--- config.mk ---
export PLATFORM = ihp-sg13g2
export DESIGN_NAME = adc_sample_logger
export DESIGN_NICKNAME = d
export VERILOG_FILES = /design/src/rtl/adc_sample_logger.sv
export SDC_FILE = /design/constraint.sdc
export NUM_CORES = 1
export LEC_CHECK = 0
export BUFFER_PORTS_ARGS = -buffer_cell sg13g2_buf_4
export CAP_MARGIN = 20
export CELL_PAD_IN_SITES_DETAIL_PLACEMENT = 1
export CELL_PAD_IN_SITES_GLOBAL_PLACEMENT = 1
export CORE_MARGIN = 22
export CORE_UTILIZATION = 35
export DETAILED_ROUTE_END_ITERATION = 12
export PLACE_DENSITY_LB_ADDON = 0.1
export SLEW_MARGIN = 20
export SYNTH_ARGS = -nofsm -noshare
export SYNTH_HDL_FRONTEND = slang
export SYNTH_SLANG_ARGS = --single-unit
--- constraint.sdc ---
create_clock -name clock_in -period 2.4 [get_ports clock_in]
set_input_delay 0.48 -clock clock_in [delete_from_list [all_inputs] [get_ports clock_in]]
set_output_delay 0.48 -clock clock_in [all_outputs]
set_load 0.05 [all_outputs]
--- src/rtl/adc_sample_logger.sv ---
// ADC sample logger: paced conversions over a channel rotation, offset-corrected into a circular
// buffer, filled to FILL_LEVEL then drained one entry per step. Optional PEAK_TRACK_EN macro.
module adc_sample_logger #(
    parameter int unsigned DATA_W     = 12,
    parameter int unsigned DEPTH      = 32,
    parameter int unsigned FILL_LEVEL = 30,
    parameter int unsigned SAMPLE_DIV = 50000000,
    parameter int unsigned OFFSET     = 3431,
    parameter int unsigned NUM_CH     = 1,
    parameter int unsigned CH_BASE    = 17
) (
    input  logic                       clock_in,
    input  logic                       reset_n,
    output logic                       cmd_valid,
    output logic [4:0]                 cmd_channel,
    input  logic                       cmd_ready,
    input  logic                       rsp_valid,
    input  logic [4:0]                 rsp_channel,
    input  logic [DATA_W-1:0]          rsp_data,
    input  logic                       step,
    output logic [DATA_W-1:0]          out_data,
    output logic [4:0]                 out_channel,
    output logic                       out_valid,
    output logic [$clog2(DEPTH):0]     fill_count,
    output logic                       mode,
    output logic                       overflow
`ifdef PEAK_TRACK_EN
    ,
    output logic [DATA_W-1:0]          peak_min,
    output logic [DATA_W-1:0]          peak_max
`endif
);

    localparam int unsigned PtrW = $clog2(DEPTH);
    localparam int unsigned CntW = PtrW + 1;
    localparam int unsigned ChW  = (NUM_CH > 1) ? $clog2(NUM_CH) : 1;

    typedef enum logic [1:0] {StIdle, StReq, StRsp, StDrain} state_e;

    state_e              state_q, state_d;
    logic [31:0]         div_q, div_d;
    logic [ChW-1:0]      ch_idx_q, ch_idx_d;
    logic [PtrW-1:0]     wr_ptr_q, rd_ptr_q;
    logic [CntW-1:0]     fill_q, fill_d;
    logic                step_q;
    logic [DATA_W-1:0]   out_data_q;
    logic [4:0]          out_ch_q;
    logic                out_valid_q;
    logic                overflow_q, overflow_d;

    logic [DATA_W-1:0]   mem_data [DEPTH];
    logic [4:0]          mem_ch   [DEPTH];

    logic                tick;
    logic [4:0]          req_ch;
    logic                rsp_match;
    logic                wr_en;
    logic                pop;
    logic                drain_exit;
    logic [31:0]         raw_ext;
    logic [DATA_W-1:0]   wr_value;

    assign tick      = (div_q == 32'(SAMPLE_DIV - 1));
    assign req_ch    = 5'(CH_BASE) + 5'(ch_idx_q);
    assign rsp_match = rsp_valid && (rsp_channel == req_ch);
    assign wr_en     = (state_q == StRsp) && rsp_match;
    // step_q lags step by one cycle, so this is high only in the first cycle of a high level
    assign pop       = (state_q == StDrain) && step && !step_q;
    assign drain_exit = (state_q == StDrain) && (state_d == StIdle);

    // Saturate rather than wrap when the raw value is below the offset
    assign raw_ext  = 32'(rsp_data);
    assign wr_value = (raw_ext < OFFSET) ? '0 : DATA_W'(raw_ext - OFFSET);

    always_comb begin
        state_d    = state_q;
        div_d      = div_q;
        ch_idx_d   = ch_idx_q;
        overflow_d = overflow_q;
        cmd_valid  = 1'b0;
        fill_d     = fill_q;

        if (state_q != StDrain) begin
            div_d = tick ? 32'd0 : div_q + 32'd1;
        end

        case (state_q)
            StIdle: begin
                if (tick) state_d = StReq;
            end
            StReq: begin
                cmd_valid = 1'b1;
                if (tick) overflow_d = 1'b1;
                if (cmd_ready) state_d = StRsp;
            end
            StRsp: begin
                if (tick) overflow_d = 1'b1;
                if (rsp_match) begin
                    ch_idx_d = (ch_idx_q == ChW'(NUM_CH - 1)) ? '0 : ch_idx_q + 1'b1;
                    state_d  = (fill_q + 1'b1 == CntW'(FILL_LEVEL)) ? StDrain : StIdle;
                end
            end
            StDrain: begin
                if (pop && fill_q == CntW'(1)) begin
                    state_d = StIdle;
                    div_d   = 32'd0;
                end
            end
            default: state_d = StIdle;
        endcase

        if (wr_en) fill_d = fill_q + 1'b1;
        else if (pop) fill_d = fill_q - 1'b1;
    end

    always_ff @(posedge clock_in or negedge reset_n) begin
        if (!reset_n) begin
            state_q     <= StIdle;
            div_q       <= '0;
            ch_idx_q    <= '0;
            wr_ptr_q    <= '0;
            rd_ptr_q    <= '0;
            fill_q      <= '0;
            step_q      <= 1'b0;
            out_data_q  <= '0;
            out_ch_q    <= '0;
            out_valid_q <= 1'b0;
            overflow_q  <= 1'b0;
        end else begin
            state_q    <= state_d;
            div_q      <= div_d;
            ch_idx_q   <= ch_idx_d;
            fill_q     <= fill_d;
            step_q     <= step;
            overflow_q <= overflow_d;
            if (wr_en) wr_ptr_q <= wr_ptr_q + 1'b1;
            if (pop) begin
                rd_ptr_q    <= rd_ptr_q + 1'b1;
                out_data_q  <= mem_data[rd_ptr_q];
                out_ch_q    <= mem_ch[rd_ptr_q];
                out_valid_q <= 1'b1;
            end
        end
    end

    always_ff @(posedge clock_in) begin
        if (wr_en) begin
            mem_data[wr_ptr_q] <= wr_value;
            mem_ch[wr_ptr_q]   <= rsp_channel;
        end
    end

`ifdef PEAK_TRACK_EN
    logic [DATA_W-1:0] peak_min_q, peak_max_q;

    always_ff @(posedge clock_in or negedge reset_n) begin
        if (!reset_n) begin
            peak_min_q <= '1;
            peak_max_q <= '0;
        end else if (drain_exit) begin
            peak_min_q <= '1;
            peak_max_q <= '0;
        end else if (wr_en) begin
            if (wr_value < peak_min_q) peak_min_q <= wr_value;
            if (wr_value > peak_max_q) peak_max_q <= wr_value;
        end
    end

    assign peak_min = peak_min_q;
    assign peak_max = peak_max_q;
`else
    logic unused_drain_exit;
    assign unused_drain_exit = drain_exit;
`endif

    assign cmd_channel = cmd_valid ? req_ch : 5'd0;
    assign out_data    = out_data_q;
    assign out_channel = out_ch_q;
    assign out_valid   = out_valid_q;
    assign fill_count  = fill_q;
    assign mode        = (state_q == StDrain);
    assign overflow    = overflow_q;

endmodule

==> qor.csv, run 1 <==
stage,metric,value,unit
job,max_cap viols,0,
sta,FMAX,515,MHz
logic_synthesis,Synth cell types,37,
critical_path,CP Max Fanout,8,
grt,total grt overflow,0,
power,Pleak,4820,nW
hold_path,worst hold start,step,
sta,Slew @ Worst Pin,0.459,ns
grt,first-pass GRT wire length,148,mm
detailed_routing,First-pass DRT Iterations,5,
status,run status,finished with violations,
detailed_routing,Via Count,17491,
status,violations in the final reports,fanout limit,
critical_path,R2R Setup Slk,0.46,ns
layout,FILL cells,8488,
logic_synthesis,Yosys top cell by area,dfrbpq_1,
floorplan,Die Wd,407,um
sta,max-slew violation count,0,
sta,Final Cycle Share,0.809,
power,total power,24.2,mW
critical_path,CP Capture Type,flop,
detailed_routing,1st-iter DRT viols,699,
placed_design,RD Place Congestion,0.477,
logic_synthesis,sequential area share after synthesis,0.584,
cts,worst skew pair latency,0.34,ns
detailed_routing,Routed Antenna Nets,0,
critical_path,CP cell instances,buf_4 -> buf_2 -> buf_1 -> mux4_1 -> nand2b_1 -> nand4_1 -> o21ai_1 -> a221oi_1,
critical_path,CP Launch Type,flop,
floorplan,Tapcells,0,
floorplan,Die H,407,um
sta,max-fanout violation count,1,
critical_path,crit path to,out_data[5],
critical_path,CP peak stage delay,0.30,ns
cts,CTS Buffer Depth,3,
layout,share of layout cells above drive strength 1,0.0786,
cts,CTS tree,built,
critical_path,Worst R2R Start,rd_ptr_q[0],
floorplan,row cnt,95,
critical_path,crit path launch,rd_ptr_q[0],
critical_path,cells on worst reg2reg path,8,
critical_path,crit path kind,flop to flop,
cts,CTS Buf Count,86,
logic_synthesis,"top cells by area, synth","dfrbpq_1 58%, mux4_1 9.7%, o21ai_1 7.4%, nand2_1 5.9%, buf_4 2.4%",
critical_path,Bufs and invs on worst path,3,
sta,min cycle time layout,1.94,ns
critical_path,reg2reg end,out_data[5],
cts,setup repair bufs after CTS,0,
critical_path,Crit-path slowest cell,dfrbpq_1,
detailed_routing,DRT Wirelength,99.8,mm
sta,RSZ-0062 raised after global routing,no,
floorplan,DIE AREA,166000,um^2
cts,CTS H-Tree Depth,4,
sta,final hold vios,0,
cts,# hold bufs at CTS,0,
logic_synthesis,"Top FF cell, synth",dfrbpq_1,
detailed_routing,Metal3 routed WL,46.1,mm
logic_synthesis,Syn Area/Cell,20.6,um^2
sta,setup TNS,0,ns
critical_path,Critical Path Stages,8,
detailed_routing,wire per inst,33.9,um
layout,fin nets,2952,
layout,Storage cell area,26900,um^2
logic_synthesis,Mapped Cells,2239,
grt,largest net degree at the start of global routing,17,
detailed_routing,Top Layer Used,Metal4,
detailed_routing,vias per inst,5.95,
floorplan,core area,130000,um^2
grt,vias in the first global route,19108,
cts,clk sinks,550,
floorplan,Starting Density,0.354,
logic_synthesis,Yosys warnings,1,
layout,diodes inserted,0,
power,power density cells,444,nW/um^2
hold_path,worst min path class,input port to flop,
sta,final setup fails,0,
critical_path,family with the most delay on the worst path,buffers and inverters,
layout,area delta synth->final,18.4,%
sta,worst rel slew slack,0.817,
logic_synthesis,top post-synthesis cells by count,"550 x dfrbpq_1, 379 x o21ai_1, 375 x nand2_1, 117 x mux4_1, 115 x buf_2",
cts,CTS root buf,buf_16,
layout,multi-input logic area,16300,um^2
critical_path,Worst Path Required,2.60,ns
logic_synthesis,area share of the largest cell type after synthesis,0.584,
grt,initial antenna violation count,0,
cts,clk slew on worst S/H paths,0.03,ns
critical_path,arrival time at the worst endpoint,2.14,ns
floorplan,Ports,54,
placed_design,PortBufs,50,
logic_synthesis,"count leader, synth",dfrbpq_1,
detailed_routing,DRC Markers,0,
cts,post_cts resized,0,
power,Worst VDD drop,9.95,mV
placed_design,Final HPWL DP,77.8,mm
detailed_routing,Metal2 WL,52.6,mm
logic_synthesis,synthesized cell area,46200,um^2
sta,skew final,0.0105,ns
grt,Global Route Usage Sum,0.0785,
logic_synthesis,Yosys reg bits,550,
detailed_routing,Metal4 Routed Length,1.07,mm
power breakdown:
group          switching (mW)  internal [mW]  total (mW)
registers               0.171           12.7        12.8
clock network            2.90           5.87        8.77
logic                    1.06           1.56        2.62
logic make-up after synthesis:
family | Yosys count | share of synthesized area
buf+inv | 279 | 0.0629
mux | 137 | 0.104
compound gates | 429 | 0.0867
flops | 550 | 0.584
other cells | 2 | 0.000314
simple gates | 797 | 0.148
xor+xnor | 45 | 0.0141
worst reg2reg max path, stage by stage, from the launching register on:
cell	delay [ns]
dfrbpq_1	0.30
buf_4	0.23
buf_2	0.24
buf_1	0.22
mux4_1	0.29
nand2b_1	0.06
nand4_1	0.25
o21ai_1	0.13
a221oi_1	0.08
routing by layer:
metal / track usage / vias up
Metal5: 0 / -
Metal4: 0 / 0
Metal3: 0.131 / 155
Metal2: 0.188 / 8173
Metal1: - / 9163
flip-flops by register name (all words and copies together), names as in the netlist:
| signal | count |
|---|---|
| div_q | 32 |
| fill_count | 6 |
| mem_ch | 160 |
| mem_data | 320 |
| out_channel | 5 |
| out_data | 12 |
| out_valid | 1 |
| overflow | 1 |
| rd_ptr_q | 5 |
| state_q | 2 |
| step_q | 1 |
| wr_ptr_q | 5 |
metrics by stage:
step                      hold slack (ns)  setup slack [ns]  utilization  instances  instance area, um^2
after global placement              0.261             0.258        0.386       2842                50200
after CTS                           0.161             0.442        0.419       2940                54600
final                               0.227             0.459        0.419       2940                54600
after detailed placement            0.265             0.239        0.386       2842                50200
after global routing                0.133             0.289        0.419       2940                54600
after floorplan                     0.252             0.865            -       2720                49700
worst min-delay path by stage:
| stage | cells past startpoint | end | slack [ns] |
|---|---|---|---|
| after global routing | 1 | step_q | 0.13 |
| after CTS | 1 | step_q | 0.16 |
| after floorplan | 1 | mem_ch[21][2] | 0.25 |
| after global placement | 1 | mem_ch[29][2] | 0.26 |
| final | 1 | step_q | 0.23 |
| after detailed placement | 1 | mem_ch[23][2] | 0.26 |
layout make-up:
class,count,share of cell area
clock buffers,97,0.0805
clock inverters,1,0.000133
inverters,24,0.00239
multi-input cells,1408,0.298
flip-flops and latches,550,0.493
tie cells,483,0.0641
repair buffers,377,0.0613
layout by cell type (no fill, tap or decap), drive strengths merged, types with 10 or more instances in the layout:
cell type | Yosys | layout
nand2b | 90 | 90
nand4 | 43 | 43
nor2 | 49 | 49
or3 | 17 | 17
xor2 | 13 | 13
nor4 | 20 | 20
or2 | 10 | 10
mux2 | 20 | 20
xnor2 | 32 | 32
nor3 | 30 | 30
tiehi | 1 | 480
a21oi | 23 | 23
inv | 24 | 25
a221oi | 13 | 13
mux4 | 117 | 117
nand2 | 376 | 376
dfrbpq | 550 | 550
nand3 | 24 | 24
buf | 255 | 474
o21ai | 379 | 379
and2 | 110 | 110
(Power assumes the default switching activity.)
==> inputs of run 2 (changes only) <==
- ABC_AREA: default -> 1
- clock period: 2.4 -> 1.9 ns (I/O delays scaled with it)
==> run 2 against run 1 <==
  * The flow still finishes with violations (fanout limit)
  * Synthesized cell count grew 25%
  * Core utilization grew 2.0 points
  * Flip-flop and latch count is the same
  * Via count increased by 17%
  * Critical endpoint is now out_data[2]
  * Setup slack lost 0.33 ns
==> qor.csv, run 2 <==
stage,metric,value,unit
status,run status,finished with violations,
status,violations in the final reports,fanout limit,
logic_synthesis,Yosys top cell by area,dfrbpq_1,
floorplan,Ports,54,
sta,setup TNS,0,ns
layout,"commonest non-fill, non-tap cell in the layout",dfrbpq_1,
cts,CTS H-Tree Depth,4,
cts,clk sinks,550,
cts,worst skew pair latency,0.35,ns
cts,CTS Buffer Depth,3,
layout,area delta synth->final,24.1,%
cts,CTS tree,built,
layout,most frequent cells in the layout,"550 x dfrbpq_1, 480 x tiehi, 460 x nor2_1, 450 x a21oi_1, 236 x nand3_1",
critical_path,CP Launch Type,flop,
critical_path,crit path kind,flop to flop,
logic_synthesis,sequential area share after synthesis,0.584,
floorplan,Die H,407,um
detailed_routing,DRT Wirelength,110,mm
sta,Final Cycle Share,0.932,
job,max_cap viols,0,
floorplan,DIE AREA,166000,um^2
power,Pleak,4590,nW
critical_path,CP Capture Type,flop,
critical_path,CP Max Fanout,6,
sta,Slew @ Worst Pin,0.342,ns
logic_synthesis,Yosys warnings,1,
sta,FMAX,564,MHz
detailed_routing,1st-iter DRT viols,779,
grt,Global Route Usage Sum,0.0865,
layout,final core utilization,0.439,
power,power density cells,604,nW/um^2
floorplan,Die Wd,407,um
logic_synthesis,Syn Area/Cell,16.5,um^2
logic_synthesis,"count leader, synth",dfrbpq_1,
grt,vias in the first global route,22116,
floorplan,Starting Density,0.354,
placed_design,PortBufs,50,
logic_synthesis,"Top FF cell, synth",dfrbpq_1,
detailed_routing,DRC Markers,0,
detailed_routing,Routed Antenna Nets,0,
critical_path,R2R Setup Slk,0.13,ns
logic_synthesis,Mapped Cells,2794,
detailed_routing,wire per inst,30.5,um
cts,clk slew on worst S/H paths,0.03,ns
critical_path,arrival time at the worst endpoint,1.98,ns
layout,FILL cells,8873,
power,Worst VDD drop,22.3,mV
layout,Regs by FF count,"mem_data: 320 flops, mem_ch: 160 flops, div_q: 32 flops",
detailed_routing,vias per inst,5.67,
placed_design,Final HPWL DP,85.0,mm
layout,max FFs per register,320,
grt,total grt overflow,0,
detailed_routing,First-pass DRT Iterations,5,
sta,max-slew violation count,0,
grt,first-pass GRT wire length,165,mm
sta,skew final,0.0125,ns
layout,Top reg by flops,mem_data,
sta,worst rel slew slack,0.864,
grt,initial antenna violation count,0,
detailed_routing,Via Count,20464,
layout,Storage cell area,26900,um^2
logic_synthesis,Yosys reg bits,550,
logic_synthesis,area share of the largest cell type after synthesis,0.584,
layout,share of layout cells above drive strength 1,0.113,
floorplan,Tapcells,0,
sta,min cycle time layout,1.77,ns
floorplan,row cnt,95,
logic_synthesis,Synth cell types,34,
floorplan,core area,130000,um^2
layout,multi-input logic area,15900,um^2
grt,largest net degree at the start of global routing,17,
sta,RSZ-0062 raised after global routing,yes,
hold_path,worst min path class,input port to flop,
logic_synthesis,top post-synthesis cells by count,"550 x dfrbpq_1, 460 x nor2_1, 452 x a21oi_1, 236 x nand3_1, 188 x nand2b_1",
layout,fin nets,3621,
sta,final setup fails,0,
layout,diodes inserted,0,
sta,final hold vios,0,
sta,max-fanout violation count,1,
cts,CTS Buf Count,86,
placed_design,RD Place Congestion,0.476,
cts,CTS root buf,buf_16,
logic_synthesis,"top cells by area, synth","dfrbpq_1 58%, a21oi_1 8.9%, nor2_1 7.2%, nand3_1 4.6%, nand2b_1 3.7%",
critical_path,Worst Path Required,2.11,ns
logic_synthesis,synthesized cell area,46100,um^2
-- run 2: cell types whose count changed after synthesis, moves of 43 or more --
cell      delta
a21oi_1    +430
nor2_1     +411
o21ai_1    -290
nand2_1    -250
nand3_1    +212
inv_1      +150
mux4_1     -117
and2_1     -107
nand2b_1    +98
buf_1       +76
nor2b_1     +73
buf_4       -55
a22oi_1     +43
-- run 2: power breakdown --
| group | switching, mW | total (mW) | internal [mW] |
|---|---|---|---|
| Combinational | 4.35 | 6.85 | 2.50 |
| Clock | 3.70 | 11.1 | 7.41 |
| Sequential | 0.326 | 16.6 | 16.3 |
| Total | 8.38 | 34.6 | 26.2 |
-- run 2: metal layers --
layer   part of all wire  wire (um)  GRT usage  up-vias
Metal2              0.55      60300      0.216     9503
Metal4             0.012       1320          0        2
Metal3              0.44      48300      0.138      183
Metal1                 -          -          -    10776
Metal5           0.00015         17          0        -
-- run 2: cells by family after synthesis --
group,after synthesis,synth area share
buf+inv,429,0.0719
flops,550,0.584
other cells,2,0.000315
simple gates,1173,0.210
mux,6,0.00236
compound gates,620,0.127
xor+xnor,14,0.00440
-- run 2: final timing paths --
path,startpoint,to,cells past startpoint
worst min-delay path,step,step_q,1
worst max-delay path,rd_ptr_q[2],out_data[2],8
max in group asynchronous,reset_n,div_q[26],3
worst max register to register,rd_ptr_q[2],out_data[2],8
worst min register to register,mem_ch[6][2],mem_ch[6][2],1
min in group asynchronous,reset_n,rd_ptr_q[3],1
-- run 2: cell type report --
class	count	share of cell area
tie cells	483	0.0612
clock inverters	1	0.000127
inverters	177	0.0170
repair buffers	488	0.0968
clock buffers	97	0.0769
multi-input cells	1813	0.277
flip-flops and latches	550	0.471
-- run 2: through the flow --
step           hold slack, ns  cells  setup WS [ns]  power (mW)  cell area, um^2
2_1_floorplan           0.254   3275          0.346        20.3            49600
3_3_place_gp            0.263   3511        0.00683        23.5            52800
3_5_place_dp            0.267   3511        -0.0679        23.6            52800
4_1_cts                0.0557   3609         0.0397        34.8            57200
5_1_grt                0.0371   3609        -0.0188        36.0            57300
6_report                0.125   3609          0.128        34.6            57300
-- run 2: critical path: stages, from the launching register on --
cell	delay, ns
dfrbpq_1	0.30
inv_1	0.26
nand2_1	0.24
buf_2	0.18
a221oi_1	0.06
a221oi_1	0.28
buf_2	0.15
a21oi_1	0.07
o21ai_1	0.09
-- run 2: timing repair --
item                                    CTS  global route
endpoints found under the setup margin    0            12
gates resized for setup                   0            11
setup buffers                             0             0
hold buffers                              0             0
==> inputs of run 3 (changes only) <==
- CORE_ASPECT_RATIO: default -> 2
- CTS_CLUSTER_DIAMETER: default -> 80
==> run 3 against run 2 <==
  * The flow still finishes with violations (fanout limit)
  * Largest power group unchanged
  * Clock skew increased by 0.012 ns
  * Routed wire length increased by 7.6%
  * Hold slack improved by 0.15 ns
  * Setup slack improved by 0.0035 ns
  * Critical path depth increased by 3
  * Critical endpoint is now out_data[7]
==> qor.csv, run 3 (synthesis gave the netlist of run 2 again) <==
stage,metric,value,unit
placed_design,RD Place Congestion,0.487,
power,Worst VDD drop,9.86,mV
sta,max-fanout violation count,1,
sta,final worst setup slack,0.132,ns
grt,first-pass GRT wire length,173,mm
critical_path,Worst Path Required,2.10,ns
floorplan,Die H,557,um
grt,total grt overflow,0,
detailed_routing,Routed Antenna Nets,0,
sta,setup TNS,0,ns
cts,CTS H-Tree Depth,4,
floorplan,DIE AREA,168000,um^2
layout,share of layout cells above drive strength 1,0.110,
status,run status,finished with violations,
detailed_routing,1st-iter DRT viols,1021,
critical_path,Worst R2R Start,rd_ptr_q[1],
floorplan,Ports,54,
layout,max FFs per register,320,
critical_path,R2R Setup Slk,0.13,ns
power,Pleak,4630,nW
placed_design,"worst slack, placed",-0.161,ns
hold_path,hold endpoint,mem_ch[4][3],
cts,clk slew on worst S/H paths,0.03,ns
critical_path,reg2reg end,out_data[7],
sta,skew final,0.0243,ns
detailed_routing,First-pass DRT Iterations,4,
sta,FMAX,566,MHz
grt,Global Route Usage Sum,0.0926,
layout,diodes inserted,0,
cts,CTS root buf,buf_16,
placed_design,Final HPWL DP,93.6,mm
power,power density cells,604,nW/um^2
floorplan,row cnt,135,
floorplan,Die Wd,301,um
critical_path,CP Launch Type,flop,
sta,min cycle time layout,1.77,ns
critical_path,cells on worst reg2reg path,11,
hold_path,depth of the worst hold-timing path,2,
critical_path,crit path kind,flop to flop,
sta,final hold vios,0,
detailed_routing,Via Count,21170,
detailed_routing,Metal2 WL,73.5,mm
critical_path,arrival time at the worst endpoint,1.97,ns
hold_path,worst min path class,flop to flop,
detailed_routing,Metal4 Routed Length,2.71,mm
floorplan,Starting Density,0.353,
layout,"commonest non-fill, non-tap cell in the layout",dfrbpq_1,
job,max_cap viols,0,
critical_path,CP Max Fanout,8,
sta,Final Cycle Share,0.931,
cts,CTS Buffer Depth,3,
layout,area delta synth->final,24.1,%
grt,largest net degree at the start of global routing,17,
sta,worst rel slew slack,0.846,
grt,initial antenna violation count,0,
cts,clk sinks,550,
detailed_routing,DRT Wirelength,118,mm
grt,vias in the first global route,22069,
cts,worst skew pair latency,0.35,ns
sta,final setup fails,0,
cts,setup repair bufs after CTS,0,
layout,most frequent cells in the layout,"549 x dfrbpq_1, 480 x tiehi, 456 x nor2_1, 451 x a21oi_1, 236 x nand3_1",
floorplan,core area,131000,um^2
status,violations in the final reports,fanout limit,
sta,Slew @ Worst Pin,0.387,ns
sta,max-slew violation count,0,
cts,CTS Buf Count,86,
cts,CTS tree,built,
placed_design,PortBufs,50,
layout,Top reg by flops,mem_data,
detailed_routing,DRC Markers,0,
detailed_routing,Metal3 routed WL,42.2,mm
hold_path,worst hold start,mem_ch[4][3],
detailed_routing,vias per inst,5.89,
layout,Regs by FF count,"mem_data: 320 flops, mem_ch: 160 flops, div_q: 32 flops",
layout,fin nets,3605,
detailed_routing,wire per inst,32.9,um
floorplan,Tapcells,0,
critical_path,CP Capture Type,flop,
==> run 3: repair_timing <==
action	4_1_cts	5_1_grt
hold buffers	0	1
pin swaps	1	8
hold endpoints to repair	0	1
setup endpoints to repair	11	42
gates resized for setup	3	15
==> run 3: worst max path at each step <==
stage	from	slack, ns	endpoint
6_report	rd_ptr_q[1]	0.13	out_data[7]
5_1_grt	rd_ptr_q[0]	-0.002	out_data[6]
4_1_cts	rd_ptr_q[1]	0.004	out_data[1]
3_5_place_dp	rsp_valid	-0.16	mem_data[19][5]
3_3_place_gp	rsp_valid	-0.13	mem_data[22][4]
2_1_floorplan	rsp_valid	0.35	mem_data[15][3]
==> run 3: worst max-delay path, cell delays in order, from the launching register on <==
cell and delay [ns]:
dfrbpq_1 0.25, inv_2 0.09, nor2_2 0.09, buf_8 0.12, buf_8 0.10, buf_1 0.17, a221oi_1 0.15, o21ai_1 0.13
nand3_1 0.26, nand3_1 0.10, nand3_1 0.12, o21ai_1 0.05
==> run 3: layout make-up <==
type                    instances  area, um^2
repair buffers                472        5520
inverters                     177         980
multi-input cells            1813       15900
flip-flops and latches        550       26900
tie cells                     483        3510
fillers                      8936       73500
clock inverters                 2        10.9
clock buffers                  97        4400
==> run 3: per-stage QoR <==
step	hold WS, ns	area [um^2]	utilization	instances	total power [mW]
2_1_floorplan	0.254	49600	-	3275	20.3
3_3_place_gp	0.265	52800	0.404	3494	23.5
3_5_place_dp	0.266	52800	0.404	3494	23.6
4_1_cts	0.0578	57200	0.437	3593	34.8
5_1_grt	0.280	57300	0.438	3594	35.9
6_report	0.271	57300	0.438	3594	34.6
==> run 3: layer usage <==
layer | GRT usage | part of all wire | up-vias
Metal1 | - | - | 10785
Metal2 | 0.265 | 0.62 | 10062
Metal3 | 0.119 | 0.36 | 321
Metal4 | 0.00220 | 0.023 | 2
Metal5 | 0 | 0.000042 | -
==> run 3: power breakdown <==
part	internal (mW)	switching [mW]
Sequential	16.3	0.308
Combinational	2.27	4.60
Clock	7.41	3.75
